--- src/rtl/dma_req_arbiter.sv ---
`default_nettype none
// ============================================================================
// Module      : dma_req_arbiter
// Description : Round-robin sharing of one weight-DMA engine between N_PORT
//               layer controllers; routes engine strobes back to the granted port.
// Revision    : 1.0 - initial release
// ============================================================================
module dma_req_arbiter #(
    parameter int N_PORT = 4,
    parameter int IDX_W  = 2,
    parameter int ADDR_W = 27,
    parameter int DW     = 512
) (
    input  logic                     clk,
    input  logic                     rst,
    input  logic [N_PORT-1:0]        req_vec,
    input  logic [N_PORT*ADDR_W-1:0] req_start_addr,
    input  logic [N_PORT*ADDR_W-1:0] req_length,
    output logic [N_PORT-1:0]        ack_vec,
    output logic [N_PORT-1:0]        dout_en_vec,
    output logic [N_PORT-1:0]        dout_eop_vec,
    output logic [DW-1:0]            dout,
    output logic [IDX_W-1:0]         grant_idx,
    output logic                     busy,
    output logic                     dma_req,
    input  logic                     dma_ack,
    output logic [ADDR_W-1:0]        dma_start_addr,
    output logic [ADDR_W-1:0]        dma_length,
    input  logic                     dma_dout_en,
    input  logic                     dma_dout_eop,
    input  logic [DW-1:0]            dma_dout
);

    typedef enum logic [1:0] {
        S_IDLE = 2'd0,
        S_REQ  = 2'd1,
        S_XFER = 2'd2
    } state_t;

    localparam logic [IDX_W-1:0] c_LAST_RST = IDX_W'(N_PORT - 1);

    state_t              r_state;
    logic [IDX_W-1:0]    r_grant_idx;
    logic [IDX_W-1:0]    r_last;
    logic                r_dma_req;
    logic [ADDR_W-1:0]   r_addr;
    logic [ADDR_W-1:0]   r_len;

    logic [ADDR_W-1:0]   w_addr_arr [N_PORT];
    logic [ADDR_W-1:0]   w_len_arr  [N_PORT];
    logic [IDX_W-1:0]    w_pick_idx;
    logic                w_pick_any;
    int                  w_cand;
    logic [N_PORT-1:0]   w_grant_oh;
    logic                w_beat;
    logic                w_eop_beat;

    for (genvar gp = 0; gp < N_PORT; gp++) begin : g_unpack
        assign w_addr_arr[gp] = req_start_addr[gp*ADDR_W +: ADDR_W];
        assign w_len_arr[gp]  = req_length[gp*ADDR_W +: ADDR_W];
    end

    // Walk candidates from farthest to nearest so the port closest after r_last wins.
    always_comb begin
        w_pick_idx = r_last;
        w_pick_any = 1'b0;
        w_cand     = 0;
        for (int k = N_PORT; k >= 1; k--) begin
            w_cand = (int'(r_last) + k) % N_PORT;
            if (req_vec[IDX_W'(w_cand)]) begin
                w_pick_idx = IDX_W'(w_cand);
                w_pick_any = 1'b1;
            end
        end
    end

    assign w_grant_oh = N_PORT'(1) << r_grant_idx;
    assign w_beat     = (r_state == S_XFER) && dma_dout_en;
    assign w_eop_beat = w_beat && dma_dout_eop;

    assign ack_vec      = ((r_state == S_REQ) && dma_ack) ? w_grant_oh : '0;
    assign dout_en_vec  = w_beat     ? w_grant_oh : '0;
    assign dout_eop_vec = w_eop_beat ? w_grant_oh : '0;
    assign dout         = dma_dout;

    assign grant_idx      = r_grant_idx;
    assign busy           = (r_state != S_IDLE);
    assign dma_req        = r_dma_req;
    assign dma_start_addr = r_addr;
    assign dma_length     = r_len;

    always_ff @(posedge clk) begin
        if (rst) begin
            r_state     <= S_IDLE;
            r_grant_idx <= '0;
            r_last      <= c_LAST_RST;
            r_dma_req   <= 1'b0;
            r_addr      <= '0;
            r_len       <= '0;
        end else begin
            case (r_state)
                S_IDLE: begin
                    if (w_pick_any) begin
                        r_grant_idx <= w_pick_idx;
                        r_addr      <= w_addr_arr[w_pick_idx];
                        r_len       <= w_len_arr[w_pick_idx];
                        r_dma_req   <= 1'b1;
                        r_state     <= S_REQ;
                    end
                end
                S_REQ: begin
                    // The grant holds even if the requester drops its request here.
                    if (dma_ack) begin
                        r_dma_req <= 1'b0;
                        r_state   <= S_XFER;
                    end
                end
                S_XFER: begin
                    if (w_eop_beat) begin
                        r_last  <= r_grant_idx;
                        r_state <= S_IDLE;
                    end
                end
                default: begin
                    r_state   <= S_IDLE;
                    r_dma_req <= 1'b0;
                end
            endcase
        end
    end

endmodule
`default_nettype wire

--- config.mk ---
export PLATFORM = asap7
export DESIGN_NAME = dma_req_arbiter
export DESIGN_NICKNAME = d
export VERILOG_FILES = /design/src/rtl/dma_req_arbiter.sv
export SDC_FILE = /design/constraint.sdc
export NUM_CORES = 1
export LEC_CHECK = 0
export ABC_CLOCK_PERIOD_IN_PS = 780
export BUFFER_PORTS_ARGS = -buffer_cell BUFx3_ASAP7_75t_R
export CAP_MARGIN = 20
export CORE_AREA = 1 1 43.8 44
export CORNER = TC
export CTS_BUF_LIST = BUFx2_ASAP7_75t_R BUFx4_ASAP7_75t_R BUFx8_ASAP7_75t_R
export DETAILED_ROUTE_END_ITERATION = 10
export DIE_AREA = 0 0 44.8 45
export PLACE_DENSITY = 0.31
export SYNTH_ARGS = -nofsm -noshare
export SYNTH_HDL_FRONTEND = slang
export SYNTH_SLANG_ARGS = --single-unit
export TNS_END_PERCENT = 10
--- constraint.sdc ---
# times in ps, capacitances in fF
create_clock -name clk -period 780 [get_ports clk]
set_clock_uncertainty 5 [all_clocks]
set_input_delay 39 -clock clk [delete_from_list [all_inputs] [get_ports clk]]
set_output_delay 39 -clock clk [all_outputs]
set_load 0.5 [all_outputs]
--- asap7_excerpts/config.mk ---
# Some lines of asap7/config.mk
# A value set with ?= is a default, which the design's own settings replace.
export DONT_USE_CELLS          = *x1p*_ASAP7* *xp*_ASAP7*
export DONT_USE_CELLS          += SDF* ICG*
export IO_PLACER_H             ?= M4
export IO_PLACER_V             ?= M5
export PLACE_DENSITY ?= 0.60
export MIN_ROUTING_LAYER       ?= M2
export MIN_CLK_ROUTING_LAYER   ?= M4
export MAX_ROUTING_LAYER       ?= M7
--- asap7_excerpts/tech.lef ---
# Some lines of asap7/lef/asap7_tech_1x_201209.lef
LAYER M1
  TYPE ROUTING ;
  DIRECTION VERTICAL ;
  PITCH 0.036 ;
  WIDTH 0.018 ;
END M1
LAYER M2
  TYPE ROUTING ;
  DIRECTION HORIZONTAL ;
  WIDTH 0.018 ;
  PITCH 0.045 0.036 ;
END M2
LAYER M3
  TYPE ROUTING ;
  DIRECTION VERTICAL ;
  PITCH 0.036 ;
  WIDTH 0.018 ;
END M3
LAYER M4
  TYPE ROUTING ;
  DIRECTION HORIZONTAL ;
  PITCH 0.048 ;
  WIDTH 0.024 ;
END M4
LAYER M5
  TYPE ROUTING ;
  DIRECTION VERTICAL ;
  PITCH 0.048 ;
  WIDTH 0.024 ;
END M5
LAYER M6
  TYPE ROUTING ;
  DIRECTION HORIZONTAL ;
  PITCH 0.064 ;
  WIDTH 0.032 ;
END M6
LAYER M7
  TYPE ROUTING ;
  DIRECTION VERTICAL ;
  PITCH 0.064 ;
  WIDTH 0.032 ;
  TYPE ROUTING ;
  DIRECTION VERTICAL ;
END M7
# Some lines of asap7/lef/asap7sc7p5t_28_R_1x_220121a.lef
SITE asap7sc7p5t
  CLASS CORE ;
  SIZE 0.054 BY 0.270 ;
END asap7sc7p5t
--- asap7_excerpts/setRC.tcl ---
# Some lines of asap7/setRC.tcl
# kohm/um and fF/um, for estimates until the routed wires are extracted.
set_layer_rc -layer M2 -resistance 4.62311E-02 -capacitance 1.84542E-01
set_layer_rc -layer M3 -resistance 3.63251E-02 -capacitance 1.53955E-01
set_layer_rc -layer M4 -resistance 2.03083E-02 -capacitance 1.89434E-01
set_layer_rc -layer M5 -resistance 1.93005E-02 -capacitance 1.71593E-01
set_layer_rc -layer M6 -resistance 1.18619E-02 -capacitance 1.76146E-01
set_layer_rc -layer M7 -resistance 1.25311E-02 -capacitance 1.47030E-01
set_wire_rc -signal -resistance 3.23151E-02 -capacitance 1.73323E-01
set_wire_rc -clock -resistance 5.13971E-02 -capacitance 1.44549E-01
--- asap7_excerpts/cells.lib ---
/* Excerpt of the cell library that the flow read, with its values unchanged. It holds, for a
   selection of cell families, the type with the most instances after synthesis of run 1. Some cells
   of the worst setup path after layout of run 1 are included. Delay tables are given for some arcs
   of that path, cut to the rows and columns near its slews and loads. Where several tables fit an
   arc's edges, the slowest sets its delay; tables that set no delay on this path are left out. All
   files have the units and conditions of the first. Everything else is left out. */
/* asap7/lib/NLDM/asap7sc7p5t_AO_RVT_TT_nldm_211120.lib.gz */
library (asap7sc7p5t_AO_RVT_TT_nldm_211120) {
  delay_model : table_lookup;
  capacitive_load_unit (1,ff);
  leakage_power_unit : "1pW";
  time_unit : "1ps";
  voltage_unit : "1V";
  nom_temperature : 25;
  nom_voltage : 0.7;
  operating_conditions (PVT_0P7V_25C) {
    process : 1;
    temperature : 25;
    voltage : 0.7;
  }
  lu_table_template (delay_template_7x7_x1) {
    variable_1 : input_net_transition;
    variable_2 : total_output_net_capacitance;
  }
  cell (AO221x1_ASAP7_75t_R) {
    area : 0.1458;
    pin (Y) {
      direction : output;
      function : "(A1 * A2) + (B1 * B2) + (C)";
      max_capacitance : 46.08;
      timing () {
        related_pin : "B1";
        timing_sense : positive_unate;
        timing_type : combinational;
        when : "(A1 * !A2 * B2 * !C)";
        cell_rise (delay_template_7x7_x1) {
          index_1 ("40, 80");
          index_2 ("0.72, 1.44");
          values ( \
            "33.2897, 37.0929", \
            "40.9051, 44.8234" \
          );
        }
      }
    }
    pin (A1) {
      direction : input;
      capacitance : 0.47191;
      rise_capacitance : 0.464921;
      fall_capacitance : 0.47191;
    }
    pin (A2) {
      direction : input;
      capacitance : 0.437606;
      rise_capacitance : 0.435392;
      fall_capacitance : 0.437606;
    }
    pin (B1) {
      direction : input;
      capacitance : 0.517836;
      rise_capacitance : 0.517645;
      fall_capacitance : 0.517836;
    }
    pin (B2) {
      direction : input;
      capacitance : 0.484954;
      rise_capacitance : 0.484954;
      fall_capacitance : 0.479405;
    }
    pin (C) {
      direction : input;
      capacitance : 0.481658;
      rise_capacitance : 0.475252;
      fall_capacitance : 0.481658;
    }
  }
}
/* asap7/lib/NLDM/asap7sc7p5t_INVBUF_RVT_TT_nldm_220122.lib.gz */
library (asap7sc7p5t_INVBUF_RVT_TT_nldm_211120) {
  lu_table_template (delay_template_7x7_x1) {
    variable_1 : input_net_transition;
    variable_2 : total_output_net_capacitance;
  }
  cell (BUFx2_ASAP7_75t_R) {
    area : 0.0729;
    leakage_power () {
      value : 136.426;
    }
    pin (Y) {
      direction : output;
      function : "A";
      max_capacitance : 92.16;
    }
    pin (A) {
      direction : input;
      capacitance : 0.534279;
      rise_capacitance : 0.534279;
      fall_capacitance : 0.53423;
    }
  }
  cell (BUFx3_ASAP7_75t_R) {
    area : 0.08748;
    pin (Y) {
      direction : output;
      function : "A";
      max_capacitance : 92.16;
      timing () {
        related_pin : "A";
        timing_sense : positive_unate;
        timing_type : combinational;
        cell_rise (delay_template_7x7_x1) {
          index_1 ("80, 160, 320");
          index_2 ("11.52, 23.04, 46.08");
          values ( \
            "47.4627, 62.842, 93.3083", \
            "57.2867, 72.6131, 103.187", \
            "70.2437, 85.4655, 115.86" \
          );
        }
      }
    }
    pin (A) {
      direction : input;
      capacitance : 0.62959;
      rise_capacitance : 0.62959;
      fall_capacitance : 0.629566;
    }
  }
  cell (INVx2_ASAP7_75t_R) {
    area : 0.05832;
    pin (Y) {
      direction : output;
      function : "!A";
      max_capacitance : 92.16;
      timing () {
        related_pin : "A";
        timing_sense : negative_unate;
        timing_type : combinational;
        cell_rise (delay_template_7x7_x1) {
          index_1 ("40, 80");
          index_2 ("2.88, 5.76");
          values ( \
            "20.0835, 27.8112", \
            "27.2426, 38.1003" \
          );
        }
      }
    }
    pin (A) {
      direction : input;
      capacitance : 1.19281;
      rise_capacitance : 1.19281;
      fall_capacitance : 1.19161;
    }
  }
}
/* asap7/lib/NLDM/asap7sc7p5t_OA_RVT_TT_nldm_211120.lib.gz */
library (asap7sc7p5t_OA_RVT_TT_nldm_211120) {
  cell (OA21x2_ASAP7_75t_R) {
    area : 0.10206;
    leakage_power () {
      value : 177.822;
    }
    pin (Y) {
      direction : output;
      function : "(A1 * B) + (A2 * B)";
      max_capacitance : 92.16;
    }
    pin (A1) {
      direction : input;
      capacitance : 0.554684;
      rise_capacitance : 0.547145;
      fall_capacitance : 0.554684;
    }
    pin (A2) {
      direction : input;
      capacitance : 0.584891;
      rise_capacitance : 0.583924;
      fall_capacitance : 0.584891;
    }
    pin (B) {
      direction : input;
      capacitance : 0.572654;
      rise_capacitance : 0.572654;
      fall_capacitance : 0.565111;
    }
  }
}
/* asap7/lib/NLDM/asap7sc7p5t_SEQ_RVT_TT_nldm_220123.lib */
library (asap7sc7p5t_SEQ_RVT_TT_nldm_220123) {
  lu_table_template (delay_template_7x7) {
    variable_1 : input_net_transition;
    variable_2 : total_output_net_capacitance;
  }
  cell (DFFHQNx1_ASAP7_75t_R) {
    area : 0.2916;
    pin (QN) {
      direction : output;
      function : "IQN";
      max_capacitance : 46.08;
      timing () {
        related_pin : "CLK";
        timing_sense : non_unate;
        timing_type : rising_edge;
        cell_fall (delay_template_7x7) {
          index_1 ("10, 20, 40");
          index_2 ("5.76, 11.52");
          values ( \
            "73.1098, 93.7363", \
            "76.3841, 97.0178", \
            "82.014, 102.663" \
          );
        }
      }
    }
    pin (CLK) {
      direction : input;
      capacitance : 0.474736;
      rise_capacitance : 0.474467;
      fall_capacitance : 0.474736;
    }
    pin (D) {
      direction : input;
      capacitance : 0.558822;
      rise_capacitance : 0.558822;
      fall_capacitance : 0.555706;
    }
    ff (IQN,IQNN) {
      clocked_on : "CLK";
      next_state : "!D";
    }
  }
}
/* asap7/lib/NLDM/asap7sc7p5t_SIMPLE_RVT_TT_nldm_211120.lib.gz */
library (asap7sc7p5t_SIMPLE_RVT_TT_nldm_211120) {
  lu_table_template (delay_template_7x7_x1) {
    variable_1 : input_net_transition;
    variable_2 : total_output_net_capacitance;
  }
  cell (AND2x2_ASAP7_75t_R) {
    area : 0.08748;
    pin (Y) {
      direction : output;
      function : "(A * B)";
      max_capacitance : 92.16;
      timing () {
        related_pin : "A";
        timing_sense : positive_unate;
        timing_type : combinational;
        cell_rise (delay_template_7x7_x1) {
          index_1 ("80, 160");
          index_2 ("23.04, 46.08, 92.16");
          values ( \
            "77.6868, 123.309, 214.527", \
            "85.3801, 131.204, 222.435" \
          );
        }
      }
    }
    pin (A) {
      direction : input;
      capacitance : 0.483326;
      rise_capacitance : 0.483326;
      fall_capacitance : 0.470103;
    }
    pin (B) {
      direction : input;
      capacitance : 0.526322;
      rise_capacitance : 0.526025;
      fall_capacitance : 0.526322;
    }
  }
  cell (AND3x1_ASAP7_75t_R) {
    area : 0.08748;
    leakage_power () {
      value : 100.76;
    }
    pin (Y) {
      direction : output;
      function : "(A * B * C)";
      max_capacitance : 46.08;
      timing () {
        related_pin : "A";
        timing_sense : positive_unate;
        timing_type : combinational;
        cell_rise (delay_template_7x7_x1) {
          index_1 ("10, 20, 40");
          index_2 ("2.88, 5.76, 11.52");
          values ( \
            "33.423, 45.264, 68.1175", \
            "36.242, 48.0587, 70.9473", \
            "41.3084, 53.1461, 75.9972" \
          );
        }
      }
    }
    pin (A) {
      direction : input;
      capacitance : 0.589755;
      rise_capacitance : 0.589102;
      fall_capacitance : 0.589755;
    }
    pin (B) {
      direction : input;
      capacitance : 0.553015;
      rise_capacitance : 0.553015;
      fall_capacitance : 0.541101;
    }
    pin (C) {
      direction : input;
      capacitance : 0.55229;
      rise_capacitance : 0.55229;
      fall_capacitance : 0.539277;
    }
  }
}
* Use of the excerpt's cells after synthesis of run 1 *
instances and area
  library cell      number  area of all instances (µm²)
  BUFx2             550     40.095
  AND3x1            99      8.661
  OA21x2            70      7.144
  AO221x1           66      9.623
  DFFHQNx1          61      17.788
  BUFx3             19      1.662
  AND2x2            6       0.525
  INVx2             1       0.058
  other types (23)  215     19.260
  all cells         1,087   104.816

* Cell delays on the worst setup path of the routed design of run 1 *
With extracted wires. A load is pins plus wire; the timer also models wire resistance, so a delay can differ from the table's value at that load.

launch
  path kind = flip-flop to flip-flop
  launch clock arrival = 62.2 ps

arc by arc
  library cell  pins       transitions   input wire delay (ps)  input transition (ps)  load capacitance (fF)  arc delay (ps)
  DFFHQNx1      CLK -> QN  rise -> fall  0.0                    18.3                   6.97                   79.7
  INVx2         A -> Y     fall -> rise  1.0                    63.4                   3.05                   24.8
  AND3x1        A -> Y     rise -> rise  0.2                    29.0                   2.92                   38.6
  AO211x2       B -> Y     rise -> rise  0.2                    32.0                   17.72                  57.1
  AND2x2        A -> Y     rise -> rise  1.8                    94.1                   27.94                  69.1
  BUFx3         A -> Y     rise -> rise  37.1                   179.9                  13.33                  59.1
  AO221x1       B1 -> Y    rise -> rise  5.1                    51.0                   0.62                   34.8

end of the path
  arrival time = 470.8 ps
  data required time = 824.8 ps
  setup slack = 354.0 ps

==> impl_metrics.tcl, run 1 <==
set metrics [dict create \
    outcome "completed" \
    die-width_um 44.8 \
    synth_warnings 1 \
    grt_max_degree 47 \
    cts_resized 0 \
    finalMaxSlewViolations 0 \
    fin_util_pct 5.69 \
    placed_cells 1214 \
    cp-start-kind "register" \
    viasPerCell 6.97 \
    fp.coreArea_um2 1820 \
    internal-power_uw 228 \
    rsz0062_at_grt "false" \
    post-cts-setup-buffers 0 \
    cp_data_required_time_ps 825 \
    finalPower_uw 348 \
    clock-sinks 61 \
    grt_remaining_overflow 0 \
    max_freq_ghz 2.35 \
    worstPathMaxFanout 27 \
    io_pins 1319 \
    wl_um 8520 \
    ys_seq_area_share_pct 17.0 \
    cp.arrival_ps 471 \
    cts_tree "done" \
    endpoint_kind "register" \
    grt_pass1_wl_um 9940 \
    setup_tns_ps 0 \
    drt-pass1-iter-count 4 \
    grt.total_usage_pct 4.83 \
    clock-root-buffer "BUFx8" \
    io_buffers 294 \
    ys_ff_latch 61 \
    path_clk_slew_ps 18 \
    worst_pin_slew_ps 238 \
    drc_errors 0 \
    vias 8709 \
    p_leak_uw 0.0916 \
    power.density_nw_per_um2 3350 \
    synth.distinct_cells 31 \
    synth_fp_nets 1824 \
    cts_hold_buf 19 \
    grt_pass1_vias 7924 \
    final_cell_mix "BUFx3 (304), AND3x1 (99), OA21x2 (70)" \
    setup_viol 0 \
    synthCells 1087 \
    n_fill_cell 6526 \
    avgSynthCellArea_um2 0.0964 \
    synth.cell_area_um2 105 \
    finalNonFillerCells 1249 \
    num_antenna_cells 0 \
    start_util_pct 5.74 \
    power_frac_comb_pct 38.7 \
    p_sw_share_pct 34.4 \
    period_share_pct 54.6 \
    cts_made_buffers 9 \
    p_switching_uw 120 \
    std_cell_rows 158 \
    hp-class "in -> reg" \
    fin_crit_ps 426 \
    finalHoldViolCount 0 \
    clk_latency_ps 63 \
    layout-drive-gt1-share_pct 56.5 \
    final_nets 1585 \
    peakVddDrop_mv 1.21 \
    ant_nets 0 \
    layout_commonest_cell "BUFx3" \
    area_growth_pct -0.877 \
    seqPwrFrac_pct 33.6 \
    htreeDepth 3 \
    worstHoldStart "req_length[35]" \
    max-cap-violations 0 \
    gp_congestion 0.524 \
    dpl.hpwl_um 7190 \
    clk_path_buf_depth 2 \
    drt_iter0_drc 222 \
    pwr-share-clk_pct 27.7 \
    die_area_um2 2020 \
    layout_setup_ws_ps 354 \
    startpoint "r_last[1]$_SDFFE_PP1P_" \
    r2r-start "r_last[1]$_SDFFE_PP1P_" \
    wl_per_cell_um 6.82 \
    worst-setup-path-type "reg -> reg" \
    pre_cts_ws_ps 349 \
    slew_headroom_pct 25.6 \
    die_h_um 45 \
]
## cell families (layout without fill, tap and decap cells)
kind of cell    after synthesis  after routing  share of synthesized area [%]
compound gates              235            235                           25.9
flops                        61             61                           17.0
simple gates                150            150                           13.3
buf+inv                     641            407                           43.9
## critical path: stages (launching register included)
cell      delay [ps]
DFFHQNx1          80
INVx2             25
AND3x1            39
AO211x2           57
AND2x2            69
BUFx3             59
AO221x1           35
## cells in the mapped netlist (all sizes together)
| cell type | number | area (µm²) |
|---|---|---|
| INV | 65 | 2.86 |
| AOI211 | 1 | 0.175 |
| NAND3 | 1 | 0.292 |
| AND3 | 99 | 8.66 |
| AO221 | 66 | 9.62 |
| AO211 | 1 | 0.233 |
| OR2 | 2 | 0.262 |
| BUF | 576 | 43.1 |
| OA211 | 44 | 5.13 |
| AND2 | 7 | 0.671 |
| OAI21 | 2 | 0.233 |
| OR3 | 3 | 0.277 |
| AND4 | 12 | 1.37 |
| AOI21 | 3 | 0.350 |
| OA21 | 70 | 7.14 |
| AO21 | 48 | 4.21 |
| OR4 | 1 | 0.102 |
| NOR2 | 5 | 0.496 |
| DFFHQN | 61 | 17.8 |
| NAND2 | 20 | 1.81 |
## path summary, 6_finish.rpt
path	to	slack [ps]	cells past startpoint
setup / recovery	dma_start_addr[2]$_SDFFE_PP0P_	354	6
hold / removal	dma_length[8]$_SDFFE_PP0P_	13	3
setup reg to reg	dma_start_addr[2]$_SDFFE_PP0P_	354	6
hold reg to reg	dma_length[3]$_SDFFE_PP0P_	63	2
## state kept, by name, indices dropped and copies added (netlist names)
name and count:
grant_idx 2, dma_length 27, dma_start_addr 27, r_state 2, r_last 2, dma_req 1
## metrics by stage
step	hold WS [ps]	area (µm²)
2_1_floorplan	56.4	105
4_1_cts	0.0796	104
6_report	12.6	104
3_3_place_gp	62.6	100
5_1_grt	2.72	104
3_5_place_dp	63.2	100
## final cells by class
cell class / instances / area, µm² / area share (%)
sequential: 61 / 17.8 / 17.1
inverter: 65 / 2.86 / 2.75
multi-input combinational: 385 / 41.0 / 39.5
tap: 396 / 11.5 / 11.1
clock inverter: 7 / 0.612 / 0.589
timing repair buffer: 326 / 28.5 / 27.4
clock buffer: 9 / 1.57 / 1.52
## power by group through the flow
stage | Clock, µW | Combinational, µW | Sequential (µW)
after global routing | 107 | 146 | 118
after floorplan | 0 | 116 | 119
after CTS | 102 | 141 | 117
after detailed placement | 0 | 138 | 121
final | 96.5 | 135 | 117
after global placement | 0 | 139 | 121
## routing by layer
layer	track usage, %	vias to the layer above	routed length (µm)
M5	6.33	368	1910
M4	5.81	852	1890
M2	6.17	4097	2020
M7	0.184	-	42
M6	2.70	38	492
M1	-	2686	-
M3	5.32	668	2170
Note: power is estimated with default switching activity, not from simulation.
==> run 2, diff against run 1 <==
ABC_AREA = 1   (was unset)
ABC_CLOCK_PERIOD_IN_PS = 380   (was 780)
CORE_AREA = 1 1 44 44.2   (was 1 1 43.8 44)
DIE_AREA = 0 0 45 45.2   (was 0 0 44.8 45)
PLACE_DENSITY = 0.32   (was 0.31)
clock period = 380 ps   (was 780 ps; I/O delays follow)
==> run 2 against run 1 <==
Effect of this change:
- synthesized area grew 21%
- count of clock-buffer cells in the layout grew 1
- the flow now finishes with violations (setup timing)
- routed wire length grew 2.0%
- largest power group unchanged
- global-route usage increased by 0.10 points
- sequential cell count did not move
- critical endpoint is now dma_start_addr[24]$_SDFFE_PP0P_
- maximum frequency increased by 11%
- die area is 0.89% higher
==> impl_metrics.tcl, run 2 <==
set metrics [dict create \
    outcome "complete, but fails checks" \
    violations "setup timing" \
    std_cell_rows 159 \
    area_growth_pct 25.7 \
    pwr-share-clk_pct 18.7 \
    fp.coreArea_um2 1840 \
    worstPathMaxFanout 18 \
    wl_m4_um 1320 \
    clock-sinks 61 \
    worst_pin_slew_ps 138 \
    cp.arrival_ps 431 \
    synthArstFlopShare_pct 0 \
    synth_warnings 1 \
    max-cap-violations 0 \
    peakVddDrop_mv 1.83 \
    viasPerCell 6.15 \
    synth_top_area_cell "BUFx2" \
    power.density_nw_per_um2 6490 \
    endpoint_kind "register" \
    final_cell_mix "BUFx3 (344), BUFx2 (284), AOI21x1 (129)" \
    io_pins 1319 \
    worst-setup-path-type "reg -> reg" \
    setup_viol 6 \
    synth_top_cell_area_share_pct 31.8 \
    layout-drive-gt1-share_pct 54.4 \
    io_buffers 294 \
    rsz0062_at_grt "true" \
    cts_tree "done" \
    die_area_um2 2030 \
    synth_area_leaders "BUFx2 (32%), DFFHQNx1 (14%), AOI21x1 (12%)" \
    pre_cts_ws_ps -32.6 \
    routedLengthm2_um 2800 \
    ys.flop_type "DFFHQNx1" \
    finalHoldViolCount 0 \
    wl_per_cell_um 4.88 \
    cp-start-kind "register" \
    die_h_um 45.2 \
    clock-root-buffer "BUFx8" \
    seqPwrFrac_pct 25.2 \
    netlist_top_cells_count "BUFx2 (552), AOI21x1 (129), OAI21x1 (113)" \
    fin_area_um2 159 \
    num_antenna_cells 0 \
    grt_pass1_vias 10900 \
    synth_fp_nets 2001 \
    final_nets 2116 \
    gp_congestion 0.517 \
    period_share_pct 101 \
    p_sw_share_pct 40.8 \
    layout_setup_ws_ps -5.19 \
    ant_nets 0 \
    p_leak_uw 0.145 \
    p_switching_uw 421 \
    finalMaxSlewViolations 0 \
    synthCells 1264 \
    htreeDepth 3 \
    path_clk_slew_ps 21 \
    layout_commonest_cell "BUFx3" \
    clk_latency_ps 60 \
    max_freq_ghz 2.60 \
    die-width_um 45 \
    synth.distinct_cells 26 \
    grt_pass1_wl_um 10600 \
    wl_um 8690 \
    grt_max_degree 27 \
    slew_headroom_pct 56.7 \
    wl_m3_um 2830 \
    ys_ff_latch 61 \
    synth.cell_area_um2 127 \
    vias 10900 \
    start_util_pct 6.87 \
    cts_made_buffers 9 \
    clk_path_buf_depth 2 \
    ys_seq_area_share_pct 14.1 \
    drt_iter0_drc 91 \
    synthMostInstantiatedCell "BUFx2" \
    dpl.hpwl_um 7320 \
    avgSynthCellArea_um2 0.100 \
    internal-power_uw 610 \
    hp-class "in -> reg" \
    cp_data_required_time_ps 426 \
    postPlaceCellArea_um2 130 \
    grt.total_usage_pct 4.94 \
    drc_errors 0 \
    grt_remaining_overflow 0 \
    setup_tns_ps -9.50 \
    fin_crit_ps 385 \
    drt-pass1-iter-count 3 \
    power_frac_comb_pct 56.1 \
]
==> run 2: metrics by stage <==
step	power (µW)	cells	hold slack (ps)	utilization, %
detailed placement	787	1444	33.0	7.03
global placement	790	1444	33.0	7.03
global route	1110	1781	1.04	8.63
CTS	1050	1751	0.0380	8.40
finish	1030	1781	4.85	8.63
floorplan	646	1264	25.1	-
==> run 2: layer usage <==
metal,track usage [%],up-vias,part of all wire [%]
M1,-,3803,-
M2,8.61,5196,32
M3,6.94,621,33
M4,3.92,903,15
M5,4.10,370,14
M6,1.89,54,3.8
M7,0.752,-,1.8
==> run 2: critical path, cell delays in order, from the launching register on <==
cell and delay (ps):
DFFHQNx1 58, BUFx6f 27, XOR2x2 45, OAI21x1 16, NAND2x1 15, AOI21x1 20, NAND2x2 24, BUFx16f 26
BUFx3 29, BUFx12f 21, NAND3x1 16, AOI21x1 20, NOR2x1 18, AOI21x1 13
==> run 2: logic make-up after synthesis <==
kind of cell,count (synthesis),share of synthesized area [%]
AO/OA/AOI/OAI,321,28.9
buffers and inverters,667,37.1
AND/OR/NAND/NOR,213,19.8
flip-flops,61,14.1
XOR/XNOR,2,0.253
==> run 2: power by group through the flow <==
stage	Sequential (µW)	Combinational, µW	Clock (µW)
after floorplan	261	385	0
after global placement	269	521	0
after detailed placement	268	518	0
after CTS	262	585	207
after global routing	263	627	216
final	260	579	193
==> run 2: worst paths after layout <==
check	endpoint	cells after the start	slack, ps	start
max reg2reg	dma_start_addr[24]$_SDFFE_PP0P_	13	-5	r_last[0]$_SDFFE_PP1P_
min	dma_length[5]$_SDFFE_PP0P_	5	5	req_length[5]
max	dma_start_addr[24]$_SDFFE_PP0P_	13	-5	r_last[0]$_SDFFE_PP1P_
min reg2reg	dma_start_addr[2]$_SDFFE_PP0P_	2	61	dma_start_addr[2]$_SDFFE_PP0P_
==> run 2: cell type report <==
type                    count  area [µm²]
clock buffers              10        1.65
inverters                  86        3.89
clock inverters             5       0.452
fillers                  7031        1680
flip-flops and latches     61        17.8
repair buffers            685        61.5
well taps                 398        11.6
multi-input cells         536        62.2
==> run 2: repair_timing <==
action | 4_1_cts | 5_1_grt
pin swaps | 8 | 30
hold buffers | 282 | 1
cloned | 2 | 2
setup buffers | 8 | 27
hold endpoints to repair | 56 | 1
resized for setup | 23 | 30
endpoints found under the setup margin | 17 | 54
==> run 3, diff against run 2 <==
HOLD_SLACK_MARGIN = 10.0   (was unset)
==> run 3 against run 2 <==
Effect of this change:
- the run now ends clean
- sequential share of layout area down 0.40 points
- clock power about the same
- sequential cell count is the same
- critical path type unchanged
- highest routed layer unchanged
==> impl_metrics.tcl, run 3 (same netlist as run 2, synthesis figures left out) <==
set metrics [dict create \
    seqPwrFrac_pct 24.7 \
    cp.arrival_ps 425 \
    ff2ff_setup_slack_ps 0.6 \
    fin_util_pct 8.95 \
    fin_crit_ps 379 \
    power_frac_comb_pct 56.9 \
    setup_viol 0 \
    n_fill_cell 7040 \
    cts_tree "done" \
    clk_latency_ps 61 \
    worst_pin_slew_ps 140 \
    rsz0062_at_grt "true" \
    endpoint_kind "register" \
    internal-power_uw 625 \
    max_freq_ghz 2.64 \
    final_nets 2195 \
    drt_iter0_drc 121 \
    setup_tns_ps 0 \
    viasPerCell 6.06 \
    htreeDepth 3 \
    vias 11300 \
    outcome "completed" \
    fp.coreArea_um2 1840 \
    ant_nets 0 \
    cp_data_required_time_ps 425 \
    wl_per_cell_um 4.65 \
    worstPathMaxFanout 18 \
    hold_slack_ps 9.42 \
    max-cap-violations 0 \
    std_cell_rows 159 \
    grt_remaining_overflow 0 \
    final_cell_mix "BUFx2 (373), BUFx3 (333), AOI21x1 (129)" \
    die_h_um 45.2 \
    finalMaxSlewViolations 0 \
    die_area_um2 2030 \
    finalHoldViolCount 0 \
    path_clk_slew_ps 21 \
    num_antenna_cells 0 \
    wl_um 8640 \
    gp_congestion 0.517 \
    io_pins 1319 \
    drc_errors 0 \
    clock-root-buffer "BUFx8" \
    drt-pass1-iter-count 4 \
    grt.total_usage_pct 4.93 \
    p_switching_uw 425 \
    grt_pass1_wl_um 10700 \
    clk_path_buf_depth 2 \
    placed_cells 1444 \
    die-width_um 45 \
    power.density_nw_per_um2 6370 \
    grt_max_degree 27 \
    peakVddDrop_mv 1.83 \
    period_share_pct 99.8 \
    layout_commonest_cell "BUFx2" \
    p_leak_uw 0.149 \
    dpl.hpwl_um 7320 \
    area_growth_pct 30.3 \
    clock-sinks 61 \
    p_sw_share_pct 40.5 \
    worst-setup-path-type "reg -> reg" \
    cts_made_buffers 9 \
    pwr-share-clk_pct 18.3 \
    cp-start-kind "register" \
    io_buffers 294 \
    layout-drive-gt1-share_pct 56.7 \
    hp-class "in -> reg" \
    slew_headroom_pct 56.4 \
    grt_pass1_vias 11000 \
    finalNonFillerCells 1860 \
    start_util_pct 6.87 \
]
==> run 3: changes by cell type in the layout (fill, tap and decap cells not counted) <==
| cell | previous run | this run |
|---|---|---|
| NAND2x2 | 5 | 3 |
| INVx5 | 3 | 2 |
| NOR2x1 | 63 | 64 |
| BUFx6f | 34 | 33 |
| NAND2x1 | 11 | 13 |
| BUFx2 | 284 | 373 |
| NAND3x2 | 0 | 1 |
| BUFx12f | 14 | 16 |
| BUFx3 | 344 | 333 |
| NAND3x1 | 85 | 84 |
| NOR2x2 | 3 | 2 |
| INVx4 | 3 | 4 |
==> run 3: metal layers <==
metal / track usage, % / routed length (µm) / part of all wire (%) / up-vias
M1: - / - / - / 3960
M2: 8.25 / 2810 / 32 / 5368
M3: 6.91 / 2840 / 33 / 621
M4: 4.30 / 1270 / 15 / 895
M5: 4.12 / 1250 / 14 / 380
M6: 1.89 / 325 / 3.8 / 56
M7: 0.752 / 158 / 1.8 / -
==> run 3: final timing paths <==
path | start | endpoint | depth (start not counted)
max | r_last[0]$_SDFFE_PP1P_ | dma_start_addr[24]$_SDFFE_PP0P_ | 13
min | req_start_addr[78] | dma_start_addr[24]$_SDFFE_PP0P_ | 5
max reg2reg | r_last[0]$_SDFFE_PP1P_ | dma_start_addr[24]$_SDFFE_PP0P_ | 13
min reg2reg | dma_start_addr[0]$_SDFFE_PP0P_ | dma_start_addr[0]$_SDFFE_PP0P_ | 2
==> run 3: worst max-delay path, cell delays in order, from the launching register on <==
cell      delay, ps
DFFHQNx1         58
BUFx6f           27
XOR2x2           45
OAI21x1          16
NAND2x1          16
AOI21x1          20
NAND2x2          25
BUFx16f          28
BUFx4f           26
BUFx12f          20
NAND3x1          16
AOI21x1          20
NOR2x1           19
AOI21x1          13
==> run 3: stage by stage <==
step | instance area (µm²) | worst slack, ps | total power, µW
final | 165 | 0.612 | 1050
after global routing | 165 | -22.9 | 1130
after CTS | 156 | -4.73 | 1050
after detailed placement | 130 | -32.6 | 787
after global placement | 130 | -32.5 | 790
after floorplan | 127 | 17.9 | 646
==> run 3: cell type report <==
class / instances / area [µm²] / share of cell area, %
Tap cell: 398 / 11.6 / 7.04
Inverter: 86 / 3.88 / 2.35
Sequential cell: 61 / 17.8 / 10.8
Multi-Input combinational cell: 536 / 62.1 / 37.7
Clock buffer: 10 / 1.65 / 0.999
Clock inverter: 5 / 0.452 / 0.274
Timing Repair Buffer: 764 / 67.4 / 40.9
==> run 3: repair_timing <==
action / in CTS / in global routing
gates cloned: 2 / 1
setup endpoints to repair: 17 / 54
setup buffers: 8 / 17
pin swaps: 8 / 14
resized for setup: 23 / 31
hold endpoints to repair: 58 / 54
hold buffers: 295 / 78
==> run 3: power groups by stage <==
stage / clock network (µW) / logic (µW) / registers [µW]
after floorplan: 0 / 385 / 261
after global placement: 0 / 521 / 269
after detailed placement: 0 / 518 / 268
after CTS: 207 / 585 / 262
after global routing: 216 / 647 / 263
final: 193 / 598 / 260
